**src/rtl/rpn_pkg.sv**
```systemverilog
// Shared types and constants for the RPN stack sequencing controller.
package rpn_pkg;

   // Controller states
   typedef enum logic [1:0] {
      IDLE = 2'd0,
      EXEC = 2'd1,
      ERR  = 2'd2
   } state_t;

   localparam int unsigned OP_W   = 2;
   localparam int unsigned FLAG_W = 4;

   // Bit positions inside the status bus: {error, busy, full}
   localparam int unsigned STATUS_W    = 3;
   localparam int unsigned STATUS_FULL = 0;
   localparam int unsigned STATUS_BUSY = 1;
   localparam int unsigned STATUS_ERR  = 2;

endpackage : rpn_pkg

```
**src/rtl/rpn_stack_ctrl_if.sv**
```systemverilog
// Bus bundle between the RPN controller and its surroundings
// (debouncer, switches, ALU, display selector, LEDs).
interface rpn_stack_ctrl_if
   import rpn_pkg::*;
#(
   parameter int unsigned WIDTH = 16,
   parameter int unsigned DEPTH = 4
);
   localparam int unsigned DW = $clog2(DEPTH + 1);

   logic                enter_pulse;
   logic                clear_pulse;
   logic                is_op;
   logic [WIDTH-1:0]    data_in;
   logic [WIDTH-1:0]    alu_a;
   logic [WIDTH-1:0]    alu_b;
   logic [OP_W-1:0]     alu_op;
   logic [WIDTH-1:0]    alu_result;
   logic [FLAG_W-1:0]   alu_flags;
   logic [WIDTH-1:0]    to_display;
   logic [FLAG_W-1:0]   flags;
   logic [DW-1:0]       depth;
   logic                busy;
   logic [STATUS_W-1:0] status;

   // Environment side: user inputs and the combinational ALU
   modport master (
      output enter_pulse, clear_pulse, is_op, data_in, alu_result, alu_flags,
      input  alu_a, alu_b, alu_op, to_display, flags, depth, busy, status
   );

   // Controller side
   modport slave (
      input  enter_pulse, clear_pulse, is_op, data_in, alu_result, alu_flags,
      output alu_a, alu_b, alu_op, to_display, flags, depth, busy, status
   );

endinterface : rpn_stack_ctrl_if

```
**src/rtl/rpn_stack.sv**
```systemverilog
// Operand stack: DEPTH x WIDTH register file with a depth counter,
// push / replace-top-two-with-one / clear commands and top, top-1 read ports.
module rpn_stack #(
   parameter  int unsigned WIDTH = 16,
   parameter  int unsigned DEPTH = 4,
   localparam int unsigned DW    = $clog2(DEPTH + 1)
) (
   input  logic             clk,
   input  logic             resetN,
   input  logic             push,
   input  logic [WIDTH-1:0] push_data,
   input  logic             reduce,
   input  logic [WIDTH-1:0] reduce_data,
   input  logic             clear,
   output logic [DW-1:0]    depth,
   output logic [WIDTH-1:0] top_c,
   output logic [WIDTH-1:0] next_c
);

   localparam int unsigned AW = (DEPTH > 1) ? $clog2(DEPTH) : 1;

   logic [WIDTH-1:0] mem_q [DEPTH];
   logic [DW-1:0]    depth_q;
   logic [AW-1:0]    push_idx;
   logic [AW-1:0]    top_idx;
   logic [AW-1:0]    next_idx;

   // Slot addresses relative to the current depth; only used when in range
   always_comb begin
      push_idx = AW'(depth_q);
      top_idx  = AW'(depth_q - DW'(1));
      next_idx = AW'(depth_q - DW'(2));
   end

   // Storage and depth counter; clear only drops the count
   always_ff @(posedge clk or negedge resetN) begin
      if (!resetN) begin
         for (int i = 0; i < int'(DEPTH); i++) begin
            mem_q[i] <= '0;
         end
         depth_q <= '0;
      end else if (clear) begin
         depth_q <= '0;
      end else if (push) begin
         mem_q[push_idx] <= push_data;
         depth_q         <= depth_q + DW'(1);
      end else if (reduce) begin
         mem_q[next_idx] <= reduce_data;
         depth_q         <= depth_q - DW'(1);
      end
   end

   // Read ports read as zero when the entry is not valid
   always_comb begin
      top_c  = (depth_q != '0)      ? mem_q[top_idx]  : '0;
      next_c = (depth_q >= DW'(2))  ? mem_q[next_idx] : '0;
   end

   assign depth = depth_q;

endmodule : rpn_stack

```
**src/rtl/rpn_stack_ctrl.sv**
```systemverilog
// Reverse-Polish sequencing controller: pushes operands, issues the top two
// entries to the external ALU and folds the result back onto the stack.
module rpn_stack_ctrl
   import rpn_pkg::*;
#(
   parameter int unsigned WIDTH = 16,
   parameter int unsigned DEPTH = 4
) (
   input  logic              clk,
   input  logic              resetN,
   rpn_stack_ctrl_if.slave   bus
);

   localparam int unsigned DW = $clog2(DEPTH + 1);

   state_t            state_q, state_d;
   logic [WIDTH-1:0]  alu_a_q, alu_a_d;
   logic [WIDTH-1:0]  alu_b_q, alu_b_d;
   logic [OP_W-1:0]   alu_op_q, alu_op_d;
   logic [FLAG_W-1:0] flags_q, flags_d;
   logic              error_q, error_d;

   logic              stk_push;
   logic              stk_reduce;
   logic              stk_clear;
   logic [DW-1:0]     stk_depth;
   logic [WIDTH-1:0]  stk_top_c;
   logic [WIDTH-1:0]  stk_next_c;
   logic              full_c;
   logic [STATUS_W-1:0] status_c;

   rpn_stack #(
      .WIDTH (WIDTH),
      .DEPTH (DEPTH)
   ) u_stack (
      .clk         (clk),
      .resetN      (resetN),
      .push        (stk_push),
      .push_data   (bus.data_in),
      .reduce      (stk_reduce),
      .reduce_data (bus.alu_result),
      .clear       (stk_clear),
      .depth       (stk_depth),
      .top_c       (stk_top_c),
      .next_c      (stk_next_c)
   );

   assign full_c = (stk_depth == DW'(DEPTH));

   // State, ALU operand and flag registers
   always_ff @(posedge clk or negedge resetN) begin
      if (!resetN) begin
         state_q  <= IDLE;
         alu_a_q  <= '0;
         alu_b_q  <= '0;
         alu_op_q <= '0;
         flags_q  <= '0;
         error_q  <= 1'b0;
      end else begin
         state_q  <= state_d;
         alu_a_q  <= alu_a_d;
         alu_b_q  <= alu_b_d;
         alu_op_q <= alu_op_d;
         flags_q  <= flags_d;
         error_q  <= error_d;
      end
   end

   // Next-state and stack command decode; clear outranks enter
   always_comb begin
      state_d    = state_q;
      alu_a_d    = alu_a_q;
      alu_b_d    = alu_b_q;
      alu_op_d   = alu_op_q;
      flags_d    = flags_q;
      error_d    = error_q;
      stk_push   = 1'b0;
      stk_reduce = 1'b0;
      stk_clear  = 1'b0;

      if (bus.clear_pulse) begin
         state_d   = IDLE;
         flags_d   = '0;
         error_d   = 1'b0;
         stk_clear = 1'b1;
      end else begin
         unique case (state_q)
            IDLE: begin
               if (bus.enter_pulse) begin
                  if (!bus.is_op) begin
                     if (full_c) begin
                        state_d = ERR;
                        error_d = 1'b1;
                     end else begin
                        stk_push = 1'b1;
                     end
                  end else if (stk_depth >= DW'(2)) begin
                     alu_a_d  = stk_next_c;
                     alu_b_d  = stk_top_c;
                     alu_op_d = bus.data_in[OP_W-1:0];
                     state_d  = EXEC;
                  end else begin
                     state_d = ERR;
                     error_d = 1'b1;
                  end
               end
            end
            // Single-cycle result write-back; enter pulses here are dropped
            EXEC: begin
               stk_reduce = 1'b1;
               flags_d    = bus.alu_flags;
               state_d    = IDLE;
            end
            // Any enter acknowledges the error without pushing
            ERR: begin
               if (bus.enter_pulse) begin
                  state_d = IDLE;
                  error_d = 1'b0;
               end
            end
            default: begin
               state_d = IDLE;
            end
         endcase
      end
   end

   // Status bus decode
   always_comb begin
      status_c              = '0;
      status_c[STATUS_ERR]  = error_q;
      status_c[STATUS_BUSY] = (state_q == EXEC);
      status_c[STATUS_FULL] = full_c;
   end

   assign bus.alu_a      = alu_a_q;
   assign bus.alu_b      = alu_b_q;
   assign bus.alu_op     = alu_op_q;
   assign bus.flags      = flags_q;
   assign bus.to_display = stk_top_c;
   assign bus.depth      = stk_depth;
   assign bus.busy       = (state_q == EXEC);
   assign bus.status     = status_c;

endmodule : rpn_stack_ctrl

```
**src/flat_wrapper.sv**
```systemverilog
// flat-port wrapper written by rule: the top's interface ports become plain ports
module rpn_stack_ctrl_flat import rpn_pkg::*;
#(
   parameter int unsigned WIDTH = 16,
   parameter int unsigned DEPTH = 4
)
  (clk, resetN, bus_enter_pulse, bus_clear_pulse, bus_is_op, bus_data_in, bus_alu_result, bus_alu_flags, bus_alu_a, bus_alu_b, bus_alu_op, bus_to_display, bus_flags, bus_depth, bus_busy, bus_status);
  rpn_stack_ctrl_if #(.WIDTH(WIDTH), .DEPTH(DEPTH)) bus_i ();
  input  logic clk;
  input  logic resetN;
  input wire logic [$bits(bus_i.enter_pulse)-1:0] bus_enter_pulse;
  input wire logic [$bits(bus_i.clear_pulse)-1:0] bus_clear_pulse;
  input wire logic [$bits(bus_i.is_op)-1:0] bus_is_op;
  input wire logic [$bits(bus_i.data_in)-1:0] bus_data_in;
  input wire logic [$bits(bus_i.alu_result)-1:0] bus_alu_result;
  input wire logic [$bits(bus_i.alu_flags)-1:0] bus_alu_flags;
  output wire logic [$bits(bus_i.alu_a)-1:0] bus_alu_a;
  output wire logic [$bits(bus_i.alu_b)-1:0] bus_alu_b;
  output wire logic [$bits(bus_i.alu_op)-1:0] bus_alu_op;
  output wire logic [$bits(bus_i.to_display)-1:0] bus_to_display;
  output wire logic [$bits(bus_i.flags)-1:0] bus_flags;
  output wire logic [$bits(bus_i.depth)-1:0] bus_depth;
  output wire logic [$bits(bus_i.busy)-1:0] bus_busy;
  output wire logic [$bits(bus_i.status)-1:0] bus_status;
  assign bus_i.enter_pulse = bus_enter_pulse;
  assign bus_i.clear_pulse = bus_clear_pulse;
  assign bus_i.is_op = bus_is_op;
  assign bus_i.data_in = bus_data_in;
  assign bus_i.alu_result = bus_alu_result;
  assign bus_i.alu_flags = bus_alu_flags;
  assign bus_alu_a = bus_i.alu_a;
  assign bus_alu_b = bus_i.alu_b;
  assign bus_alu_op = bus_i.alu_op;
  assign bus_to_display = bus_i.to_display;
  assign bus_flags = bus_i.flags;
  assign bus_depth = bus_i.depth;
  assign bus_busy = bus_i.busy;
  assign bus_status = bus_i.status;
  rpn_stack_ctrl #(.WIDTH(WIDTH), .DEPTH(DEPTH)) u_core (.clk(clk), .resetN(resetN), .bus(bus_i));
endmodule
```
**config.mk**
```make
export PLATFORM = ihp-sg13g2
export DESIGN_NAME = rpn_stack_ctrl_flat
export DESIGN_NICKNAME = d
export VERILOG_FILES = /design/src/rtl/rpn_pkg.sv /design/src/rtl/rpn_stack_ctrl_if.sv /design/src/rtl/rpn_stack.sv /design/src/rtl/rpn_stack_ctrl.sv /design/src/flat_wrapper.sv
export SDC_FILE = /design/constraint.sdc
export NUM_CORES = 1
export LEC_CHECK = 0
export BUFFER_PORTS_ARGS = -buffer_cell sg13g2_buf_2
export CORE_MARGIN = 25
export CORE_UTILIZATION = 45
export DETAILED_ROUTE_END_ITERATION = 10
export PLACE_DENSITY = 0.66
export SLEW_MARGIN = 25
export SYNTH_ARGS = -nofsm -noshare
export SYNTH_HDL_FRONTEND = slang
export SYNTH_HIERARCHICAL = 1
export SYNTH_SLANG_ARGS = --single-unit
```
**constraint.sdc**
```tcl
create_clock -name clk -period 2.5 [get_ports clk]
set_clock_uncertainty 0.2 [all_clocks]
set_input_delay 0.75 -clock clk [delete_from_list [all_inputs] [get_ports clk]]
set_output_delay 0.75 -clock clk [all_outputs]
set_load 0.005 [all_outputs]
```
**ihp-sg13g2_excerpts/config.mk**
```make
# From ihp-sg13g2/config.mk (excerpt)
# A value set with ?= is a default, which the design's own settings replace.
export DONT_USE_CELLS += \
sg13g2_lgcp_1 \
sg13g2_sighold \
sg13g2_slgcp_1 \
sg13g2_dfrbp_2
export IO_PLACER_V ?= Metal2
export IO_PLACER_H ?= Metal3
export CORE_MARGIN ?= 17.5
export PLACE_DENSITY ?= 0.65
export MIN_ROUTING_LAYER    ?= Metal2
export MAX_ROUTING_LAYER    ?= Metal5
```
**ihp-sg13g2_excerpts/tech.lef**
```lef
# From ihp-sg13g2/lef/sg13g2_tech.lef (excerpt)
LAYER Metal1
  TYPE ROUTING ;
  DIRECTION HORIZONTAL ;
  PITCH 0.42 ;
  WIDTH 0.16 ;
END Metal1
LAYER Metal2
  TYPE ROUTING ;
  DIRECTION VERTICAL ;
  PITCH 0.48 ;
  WIDTH 0.20 ;
END Metal2
LAYER Metal3
  TYPE ROUTING ;
  DIRECTION HORIZONTAL ;
  PITCH 0.42 ;
  WIDTH 0.20 ;
END Metal3
LAYER Metal4
  TYPE ROUTING ;
  DIRECTION VERTICAL ;
  PITCH 0.48 ;
  WIDTH 0.20 ;
END Metal4
LAYER Metal5
  TYPE ROUTING ;
  DIRECTION HORIZONTAL ;
  PITCH 0.42 ;
  WIDTH 0.20 ;
END Metal5
# From ihp-sg13g2/lef/sg13g2_stdcell.lef (excerpt)
SITE CoreSite
  CLASS CORE ;
  SIZE 0.48 BY 3.78 ;
END CoreSite
```
**ihp-sg13g2_excerpts/setRC.tcl**
```tcl
# From ihp-sg13g2/setRC.tcl (excerpt)
# kohm/um and pF/um, for estimates until the routed wires are extracted.
set_layer_rc -layer Metal2 -resistance 2.53519E-03 -capacitance 1.69121E-04
set_layer_rc -layer Metal3 -resistance 1.54329E-03 -capacitance 1.82832E-04
set_layer_rc -layer Metal4 -resistance 6.31424E-04 -capacitance 1.66454E-04
set_layer_rc -layer Metal5 -resistance 6.84051E-04 -capacitance 8.57431E-05
set_wire_rc -signal -resistance 2.07259E-03 -capacitance 1.73072E-04
set_wire_rc -clock -resistance 2.48603E-03 -capacitance 1.44812E-04
```
**ihp-sg13g2_excerpts/cells.lib**
```liberty
/* An excerpt, not the whole library; the values are those that the flow read. Cells: for some kinds
   of gate, the type with the most instances after synthesis of run 1. Some cells of the worst setup
   path after synthesis of run 1 are included. Delay tables are given for some arcs of that path,
   cut to the rows and columns near its slews and loads. Where several tables fit an arc's edges,
   the slowest sets its delay; tables that set no delay on this path are left out. Other cells,
   attributes and tables are omitted. */
/* ihp-sg13g2/lib/sg13g2_stdcell_typ_1p20V_25C.lib */
library (sg13g2_stdcell_typ_1p20V_25C) {
  delay_model : table_lookup;
  capacitive_load_unit (1,pf);
  leakage_power_unit : "1pW";
  time_unit : "1ns";
  voltage_unit : "1V";
  nom_temperature : 25;
  nom_voltage : 1.2;
  operating_conditions (sg13g2_stdcell_typ_1p20V_25C) {
    process : 1;
    temperature : 25;
    voltage : 1.2;
  }
  lu_table_template (TIMING_DELAY_7x7ds1) {
    variable_1 : input_net_transition;
    variable_2 : total_output_net_capacitance;
  }
  cell (sg13g2_a21oi_1) {
    area : 9.072;
    cell_leakage_power : 114.477;
    pin (Y) {
      direction : "output";
      function : "!((A1*A2)+B1)";
    }
    pin (A1) {
      direction : "input";
      capacitance : 0.00301392;
    }
    pin (A2) {
      direction : "input";
      capacitance : 0.00304949;
    }
    pin (B1) {
      direction : "input";
      capacitance : 0.00287829;
    }
  }
  cell (sg13g2_buf_16) {
    area : 45.36;
    pin (X) {
      direction : "output";
      function : "A";
      timing () {
        related_pin : "A";
        timing_sense : positive_unate;
        timing_type : combinational;
        cell_rise (TIMING_DELAY_7x7ds1) {
          index_1 ("0.0186, 0.0966");
          index_2 ("0.001, 0.3744");
          values ( \
            "0.0559696, 0.129942", \
            "0.09361, 0.168776" \
          );
        }
      }
    }
    pin (A) {
      direction : "input";
      capacitance : 0.0170499;
    }
  }
  cell (sg13g2_dfrbpq_1) {
    area : 48.9888;
    cell_leakage_power : 510.516;
    pin (Q) {
      direction : "output";
      function : "IQ";
    }
    pin (CLK) {
      direction : "input";
      capacitance : 0.00276968;
    }
    pin (D) {
      direction : "input";
      capacitance : 0.00141962;
    }
    pin (RESET_B) {
      direction : "input";
      capacitance : 0.00508666;
    }
    ff (IQ,IQN) {
      clear : "RESET_B'";
      clocked_on : "CLK";
      next_state : "D";
    }
  }
  cell (sg13g2_mux2_1) {
    area : 18.144;
    cell_leakage_power : 246.339;
    pin (X) {
      direction : "output";
      function : "(!S*A0)+(S*A1)";
      timing () {
        related_pin : "S";
        timing_sense : negative_unate;
        timing_type : combinational;
        when : "(A0 * !A1)";
        cell_fall (TIMING_DELAY_7x7ds1) {
          index_1 ("0.0186, 0.0966");
          index_2 ("0.001, 0.0234, 0.039");
          values ( \
            "0.138607, 0.204684, 0.240811", \
            "0.171992, 0.237997, 0.274246" \
          );
        }
      }
    }
    pin (A0) {
      direction : "input";
      capacitance : 0.00278055;
    }
    pin (A1) {
      direction : "input";
      capacitance : 0.00288461;
    }
    pin (S) {
      direction : "input";
      capacitance : 0.00505031;
    }
  }
  cell (sg13g2_nand2b_2) {
    area : 14.5152;
    pin (Y) {
      direction : "output";
      function : "!(!A_N*B)";
      timing () {
        related_pin : "A_N";
        timing_sense : positive_unate;
        timing_type : combinational;
        cell_rise (TIMING_DELAY_7x7ds1) {
          index_1 ("0.0186, 0.0966, 0.174");
          index_2 ("0.001, 0.0468, 0.078");
          values ( \
            "0.0679004, 0.13623, 0.179769", \
            "0.107314, 0.176272, 0.219833", \
            "0.133942, 0.204032, 0.247426" \
          );
        }
      }
    }
    pin (A_N) {
      direction : "input";
      capacitance : 0.00219968;
    }
    pin (B) {
      direction : "input";
      capacitance : 0.00561566;
    }
  }
  cell (sg13g2_nor2_1) {
    area : 7.2576;
    cell_leakage_power : 82.9235;
    pin (Y) {
      direction : "output";
      function : "!(A+B)";
    }
    pin (A) {
      direction : "input";
      capacitance : 0.00304068;
    }
    pin (B) {
      direction : "input";
      capacitance : 0.00291906;
    }
  }
  cell (sg13g2_o21ai_1) {
    area : 9.072;
    cell_leakage_power : 126.64;
    pin (Y) {
      direction : "output";
      function : "!((A1+A2)*B1)";
      timing () {
        related_pin : "A2";
        timing_sense : negative_unate;
        timing_type : combinational;
        cell_fall (TIMING_DELAY_7x7ds1) {
          index_1 ("0.0186, 0.0966");
          index_2 ("0.001, 0.0234, 0.039");
          values ( \
            "0.0393224, 0.133673, 0.19786", \
            "0.0625656, 0.168741, 0.233757" \
          );
        }
      }
    }
    pin (A1) {
      direction : "input";
      capacitance : 0.00337155;
    }
    pin (A2) {
      direction : "input";
      capacitance : 0.0033406;
    }
    pin (B1) {
      direction : "input";
      capacitance : 0.00320963;
    }
  }
}
```
== The excerpt's cells in the synthesized netlist of run 1 ==
Cells by type
  dfrbpq_1: count 108, area of all instances 5290.8 um^2
  mux2_1: count 78, area of all instances 1415.2 um^2
  a21oi_1: count 69, area of all instances 626.0 um^2
  o21ai_1: count 53, area of all instances 480.8 um^2
  nor2_1: count 53, area of all instances 384.7 um^2
  buf_16: count 7, area of all instances 317.5 um^2
  nand2b_2: count 3, area of all instances 43.5 um^2
  types not in the excerpt (27): count 261, area of all instances 2778.5 um^2
  total: count 632, area of all instances 11337.0 um^2

== Cell delays on the worst setup path before layout of run 1 ==
Ideal clock, no wire load.
Launch
  path kind: input port to flip-flop
  input arrival: 0.7500 ns
Arcs
  nor3_2: timing arc A to Y, edges fall to rise, slew at the input 0.0000 ns, load 0.0090 pF, arc delay 0.0997 ns, output arrival 0.8497 ns
  nand2_2: timing arc B to Y, edges rise to fall, slew at the input 0.0968 ns, load 0.0112 pF, arc delay 0.0824 ns, output arrival 0.9321 ns
  nor3_1: timing arc C to Y, edges fall to rise, slew at the input 0.0525 ns, load 0.0087 pF, arc delay 0.1356 ns, output arrival 1.0677 ns
  buf_8: timing arc A to X, edges rise to rise, slew at the input 0.1499 ns, load 0.0250 pF, arc delay 0.1203 ns, output arrival 1.1881 ns
  nand2b_2: timing arc A_N to Y, edges rise to rise, slew at the input 0.0320 ns, load 0.0093 pF, arc delay 0.0871 ns, output arrival 1.2752 ns
  o21ai_1: timing arc A2 to Y, edges rise to fall, slew at the input 0.0373 ns, load 0.0110 pF, arc delay 0.0885 ns, output arrival 1.3636 ns
  nand2b_2: timing arc B to Y, edges fall to rise, slew at the input 0.0837 ns, load 0.0087 pF, arc delay 0.0502 ns, output arrival 1.4138 ns
  buf_8: timing arc A to X, edges rise to rise, slew at the input 0.0401 ns, load 0.0479 pF, arc delay 0.0847 ns, output arrival 1.4986 ns
  buf_16: timing arc A to X, edges rise to rise, slew at the input 0.0379 ns, load 0.0510 pF, arc delay 0.0752 ns, output arrival 1.5738 ns
  mux2_1: timing arc S to X, edges rise to fall, slew at the input 0.0274 ns, load 0.0014 pF, arc delay 0.1436 ns, output arrival 1.7174 ns
At the end point
  arrival: 1.7174 ns
  required time: 2.1782 ns
  path slack: 0.4608 ns

==> key figures, run 1 <==
STA
  – Max frequency: 424.6 MHz
  – Min cycle time layout: 2355 ps
  – Post-route setup slack: 144.9 ps
  – Finish-stage setup viols: 0
  – Max-fanout violation count: 1
  – Fin. max-slew vios: 0
  – Relative slew margins: 87.61%
  – Worst slew pin tran: 310.6 ps
  – Final hold vios: 0
  – Final Cycle Share: 94.20%

CTS
  – Clk slew on worst S/H paths: 30 ps
  – Number of H-tree levels: 4
  – Worst skew pair latency: 300 ps
  – CTS Buffer Depth: 2
  – # clock sinks: 108
  – Post CTS Setup Buffer Count: 0
  – TritonCTS clock tree: built
  – Clock Tree Root: buf_8
  – TritonCTS buffer count: 17

Global routing
  – Tot GR Track Use: 7.853%
  – Vias in the first global route: 5,342
  – First-pass GRT wire length: 38,120 µm
  – Antenna violations before repair: 0
  – Largest net degree at the start of global routing: 17
  – Grt total ovfl: 0

Finish
  – # nets final: 831
  – Commonest non-fill, non-tap cell in the layout: buf_2
  – Fraction of layout cells with a size suffix above 1: 20.96%
  – Non-Filler Instances: 792
  – Multi-input gate area in the final layout: 0.005142 mm²
  – Register area: 0.005291 mm²
  – P&R area growth vs syn: 13.47%
  – Most frequent cells in the layout: buf_2 (111), dfrbpq_1 (108), buf_1 (81)
  – Filler cells: 1,356
  – Final Util: 52.57%
  – # diodes: 0

Die
  – FP Rows: 41
  – Die area: 0.04357 mm²
  – Ports: 102
  – Core area: 0.02447 mm²
  – Tap Cells: 0
  – Die Width: 208.7 µm
  – Die height: 208.7 µm
  – Initial Utilization: 46.33%

Critical path
  – Worst path required time: 1550 ps
  – Reg2Reg Launch Point: u_core/u_stack/depth[1]
  – CP peak stage delay: 250 ps
  – Reg2Reg Depth: 9
  – Crit-path slowest cell: dfrbpq_1
  – Critical Path End Type: output pin
  – Bufs and invs on worst path: 4
  – CP top delay family: buffers and inverters
  – WP data arrival: 1410 ps
  – Crit path cell chain: buf_2 > buf_1 > buf_1 > a221oi_1 > a21oi_2 > buf_2
  – Setup CP Type: reg2out
  – R2R setup slack: 520 ps
  – Worst Path Max Fanout: 8
  – CP Launch Type: flop
  – Reg2reg end: u_core/u_stack/mem_q[8]

Worst hold path
  – Hold wc startpoint: u_core/bus.flags[0]
  – Hold Path Sink: u_core/bus.flags[0]
  – Hold Path Depth: 2
  – Worst hold path type: reg2reg

Synthesis
  – Yosys warning total: 5
  – Register area share after synthesis: 46.67%
  – Flops & latches, synth: 108
  – Gate Count Post-Synth: 632
  – Synth cell types: 34
  – Syn Area/Cell: 17.94 µm²
  – Synthesized cell area: 0.01134 mm²
  – Syn nets: 673

Detailed routing
  – Detailed Route Iter0 Violations: 318
  – DRT Pass-1 Iters: 4
  – Routed len/inst: 32.04 µm
  – Wirelength, routed: 25,370 µm
  – DRC viols: 0
  – Routed vias: 5,184
  – DR vias/cell: 6.545
  – Post-route antenna net violation count: 0

Pwr
  – Power per cell area: 349.6 mW/mm²
  – Flop pwr share: 58.9%
  – Post-route total power: 4.498 mW
  – VDD IR-drop max: 3.609 mV
  – Clock power frac: 32.3%
  – Pleak: 806.0 nW
  – Net Sw Power: 0.8008 mW
  – Switching share of power: 17.80%
  – Internal power: 3.696 mW
  – Logic pwr share: 8.8%

Run
  – Max-Cap Viols: 0

Placed design
  – Gpl congestion: 0.5101
  – Input/output buffers: 101
  – Post-place setup slack: 2.591 ps
  – DP Cell Count: 771
  – DP HPWL: 20,980 µm

Run status
  – Failing checks: fanout limit
  – Run status: finished with violations
==> worst register-to-register path, stage by stage, from the launching register on <==
cell	delay [ps]
dfrbpq_1	290
buf_1	210
buf_1	160
buf_1	230
nand2_2	120
buf_1	170
buf_1	180
nor2_1	90
a21o_1	100
mux2_1	110
==> power groups by stage <==
stage / clock, mW / combinational [mW] / sequential, mW
2_1_floorplan: 0 / 0.267 / 2.62
3_3_place_gp: 0 / 0.374 / 2.66
3_5_place_dp: 0 / 0.388 / 2.67
4_1_cts: 1.47 / 0.391 / 2.65
5_1_grt: 1.54 / 0.438 / 2.67
6_report: 1.45 / 0.396 / 2.65
==> synthesized netlist by cell type (all sizes together) <==
| cell type | count | area share [%] |
|---|---|---|
| and2 | 16 | 1.3 |
| nor2b | 20 | 1.7 |
| inv | 1 | 0.048 |
| a21o | 17 | 1.9 |
| dfrbpq | 108 | 47 |
| nand3 | 3 | 0.24 |
| buf | 56 | 8.1 |
| a22oi | 32 | 3.1 |
| nand2 | 61 | 4.3 |
| mux2 | 83 | 13 |
| or3 | 2 | 0.24 |
| a221oi | 16 | 2.0 |
| nand3b | 2 | 0.22 |
| or2 | 2 | 0.18 |
| o21ai | 53 | 4.2 |
| nor2 | 57 | 3.8 |
| xor2 | 1 | 0.13 |
| a21oi | 71 | 5.8 |
| xnor2 | 1 | 0.13 |
| nor3 | 3 | 0.37 |
| nand2b | 27 | 2.3 |
==> worst max-delay path by stage <==
stage	cells after the start	end	start	slack, ps
6_report	6	bus_to_display[14]	u_core/u_stack/depth[0]	140
3_5_place_dp	10	u_core/u_stack/mem_q[41]	bus_clear_pulse	3
2_1_floorplan	10	u_core/u_stack/mem_q[0]	bus_clear_pulse	460
5_1_grt	7	bus_to_display[6]	u_core/u_stack/depth[0]	-20
3_3_place_gp	10	u_core/u_stack/mem_q[54]	bus_clear_pulse	120
4_1_cts	6	bus_to_display[13]	u_core/u_stack/depth[0]	50
==> flip-flops by register name, summed over array words and instances (netlist names) <==
register              cells
u_core/bus.alu_a         16
u_core/bus.alu_b         16
u_core/bus.alu_op         2
u_core/bus.flags          4
u_core/error_q            1
u_core/state_q            2
u_core/u_stack/depth      3
u_core/u_stack/mem_q     64
==> routing by layer <==
metal   vias up  track usage [%]  wire, µm
Metal2     2420            17.50     11900
Metal4        4                0       545
Metal5        -                0        47
Metal3      125            14.21     12880
Metal1     2635                -         -
==> kinds of logic after synthesis <==
kind of cell / after synthesis / synth area share [%]
flip-flops: 108 / 46.67
AO/OA/AOI/OAI: 189 / 17.03
multiplexers: 83 / 13.36
buffers and inverters: 57 / 8.114
AND/OR/NAND/NOR: 193 / 14.56
XOR/XNOR: 2 / 0.2561
==> metrics by stage <==
step           hold slack (ps)  cell area [µm²]  TNS, ps
3_5_place_dp             99.39            12070        0
6_report                 110.0            12870        0
4_1_cts                  108.4            12850        0
3_3_place_gp             91.13            12070        0
2_1_floorplan            78.77            11340        0
5_1_grt                  125.8            12870   -22.59
==> layout make-up <==
class | count | share of cell area, %
flip-flops and latches | 108 | 41.12
multi-input cells | 467 | 39.97
repair buffers | 195 | 12.88
clock buffers | 17 | 5.824
clock inverters | 4 | 0.1692
inverters | 1 | 0.04231
==> what timing repair did <==
item,4_1_cts,5_1_grt
hold buffers,0,0
setup endpoints to repair,1,7
resized for setup,1,7
No activity file was read; power rests on OpenSTA's default activity.
==> inputs of run 2 (changes only) <==
--- a/config.mk
+++ b/config.mk
@@ -6,7 +6,6 @@
 export NUM_CORES = 1
 export LEC_CHECK = 0
 export BUFFER_PORTS_ARGS = -buffer_cell sg13g2_buf_2
-export CORE_MARGIN = 25
 export CORE_UTILIZATION = 45
 export DETAILED_ROUTE_END_ITERATION = 10
 export PLACE_DENSITY = 0.66
==> run 2 against run 1 <==
  * The flow still finishes with violations (fanout limit)
  * Via count shrank 2.2%
  * Flip-flop and latch count is the same
  * Clock-buffer cell count unchanged
  * Global-route usage grew 0.81 points
  * Sequential share of layout area shrank 0.19 points
  * Clock power is essentially flat
  * Worst setup slack worse by 25 ps
  * Register-to-register slack gained 30 ps
  * Largest power group unchanged
==> key figures, run 2 (synthesized netlist as in run 1, its figures left out) <==
Critical path
  – CP Launch Type: flop (unchanged)
  – Critical Path End Type: output pin (unchanged)
  – WP data arrival: 1430 ps (was 1410 ps)
  – Worst path required time: 1550 ps (about the same)
  – Setup CP Type: reg2out (unchanged)
  – Worst Path Max Fanout: 8 (unchanged)

Die
  – Die Width: 193.7 µm (was 208.7 µm)
  – Initial Utilization: 46.19% (was 46.33%)
  – FP Rows: 41 (unchanged)
  – Core area: 0.02455 mm² (was 0.02447 mm²)
  – Die height: 193.7 µm (was 208.7 µm)
  – Die area: 0.03753 mm² (was 0.04357 mm²)
  – Ports: 102 (unchanged)
  – Tap Cells: 0 (unchanged)

STA
  – Final Cycle Share: 95.22% (was 94.20%)
  – Relative slew margins: 87.66% (was 87.61%)
  – Max-fanout violation count: 1 (unchanged)
  – Worst slew pin tran: 309.3 ps (was 310.6 ps)
  – Max frequency: 420.1 MHz (was 424.6 MHz)
  – Fin. max-slew vios: 0 (unchanged)
  – Min cycle time layout: 2380 ps (was 2355 ps)
  – Setup TNS: 0 ps (unchanged)
  – Final hold vios: 0 (unchanged)
  – Finish-stage setup viols: 0 (unchanged)
  – WHS: 95.86 ps (was 110.0 ps)
  – RSZ-0062 raised after global routing: no

CTS
  – Clk slew on worst S/H paths: 30 ps (about the same)
  – CTS Buffer Depth: 2 (unchanged)
  – Number of H-tree levels: 4 (unchanged)
  – TritonCTS clock tree: built (unchanged)
  – Clock Tree Root: buf_8 (unchanged)
  – # clock sinks: 108 (unchanged)
  – Worst skew pair latency: 300 ps (about the same)
  – TritonCTS buffer count: 17 (unchanged)

Finish
  – Commonest non-fill, non-tap cell in the layout: buf_2 (unchanged)
  – P&R area growth vs syn: 14.05% (was 13.47%)
  – # nets final: 832 (was 831)
  – Register area: 0.005293 mm² (was 0.005291 mm²)
  – Most frequent cells in the layout: buf_2 (112), dfrbpq_1 (107), mux2_1 (78) (was buf_2 (111), dfrbpq_1 (108), buf_1 (81))
  – Fraction of layout cells with a size suffix above 1: 21.44% (was 20.96%)
  – Filler cells: 1,350 (was 1,356)
  – Multi-input gate area in the final layout: 0.005131 mm² (was 0.005142 mm²)
  – Non-Filler Instances: 793 (was 792)
  – Largest register by flop count: u_core/u_stack/mem_q (unchanged)
  – # diodes: 0 (unchanged)
  – Largest register FFs: 64 (unchanged)

Placed design
  – DP Cell Count: 772 (was 771)
  – Gpl congestion: 0.4864 (was 0.5101)
  – Input/output buffers: 101 (unchanged)
  – DP HPWL: 19,640 µm (was 20,980 µm)

Detailed routing
  – Routed vias: 5,068 (was 5,184)
  – DRC viols: 0 (unchanged)
  – Detailed Route Iter0 Violations: 268 (was 318)
  – DR vias/cell: 6.391 (was 6.545)
  – Wirelength, routed: 23,870 µm (was 25,370 µm)
  – Post-route antenna net violation count: 0 (unchanged)
  – DRT Pass-1 Iters: 4 (unchanged)
  – Routed len/inst: 30.11 µm (was 32.04 µm)

Global routing
  – Largest net degree at the start of global routing: 17 (unchanged)
  – Grt total ovfl: 0 (unchanged)
  – Vias in the first global route: 5,362 (was 5,342)
  – First-pass GRT wire length: 36,780 µm (was 38,120 µm)
  – Tot GR Track Use: 8.665% (was 7.853%)
  – Antenna violations before repair: 0 (unchanged)

Pwr
  – VDD IR-drop max: 5.613 mV (was 3.609 mV)
  – Pleak: 809.9 nW (was 806.0 nW)
  – Post-route total power: 4.480 mW (was 4.498 mW)
  – Power per cell area: 346.4 mW/mm² (was 349.6 mW/mm²)

Run
  – Max-Cap Viols: 0 (unchanged)

Worst hold path
  – Worst hold path type: reg2reg (unchanged)

Run status
  – Run status: finished with violations (unchanged)
  – Failing checks: fanout limit (unchanged)
## run 2: cell types whose count changed in the layout (fill, tap and decap cells not counted), sizes merged
cell	before	now
buf	212	213
## run 2: where the power goes
group          total, mW  switching [mW]  internal [mW]
registers           2.64          0.0924           2.54
clock network       1.45           0.489          0.962
logic              0.390           0.199          0.191
## run 2: timing repair
action                                  in CTS  in global routing
setup buffers                                0                  0
resized for setup                            2                  4
endpoints found under the setup margin       3                 12
hold buffers                                 0                  0
## run 2: cell type report
type                    count  area share, %
clock buffers              17          5.795
clock inverters             4         0.1684
inverters                   1        0.04209
multi-input cells         467          39.68
flip-flops and latches    108          40.93
repair buffers            196          13.39
## run 2: metal layers
metal	vias up	part of all wire [%]	GRT usage (%)	wire, µm
Metal1	2650	-	-	-
Metal2	2319	46	18.88	10950
Metal3	97	51	15.96	12270
Metal4	2	2.7	0.02371	638
Metal5	-	0.063	0	15
## run 2: stage by stage
step | area, µm² | setup WS, ps | util (%)
6_report | 12930 | 119.6 | 52.68
3_5_place_dp | 12150 | 112.0 | 49.48
2_1_floorplan | 11340 | 460.8 | -
5_1_grt | 12930 | 2.861 | 52.68
3_3_place_gp | 12150 | 168.4 | 49.48
4_1_cts | 12920 | 13.79 | 52.64
## run 2: path summary, 6_finish.rpt
path	depth (start not counted)	endpoint	start	slack, ps
setup / recovery	8	bus_to_display[11]	u_core/u_stack/depth[0]	120
hold / removal	2	u_core/bus.flags[0]	u_core/bus.flags[0]	100
setup reg to reg	11	u_core/u_stack/mem_q[15]	u_core/u_stack/depth[0]	550
hold reg to reg	2	u_core/bus.flags[0]	u_core/bus.flags[0]	100
max in group asynchronous	3	u_core/bus.flags[3]	resetN	1050
min in group asynchronous	1	u_core/u_stack/mem_q[17]	resetN	480
## run 2: worst max-delay path, cell delays in order (launching register included)
cell and delay [ps]:
dfrbpq_2 230, buf_2 140, buf_1 140, buf_2 130, buf_2 130, nand2b_1 70
o21ai_1 50, a21oi_1 130, buf_2 120
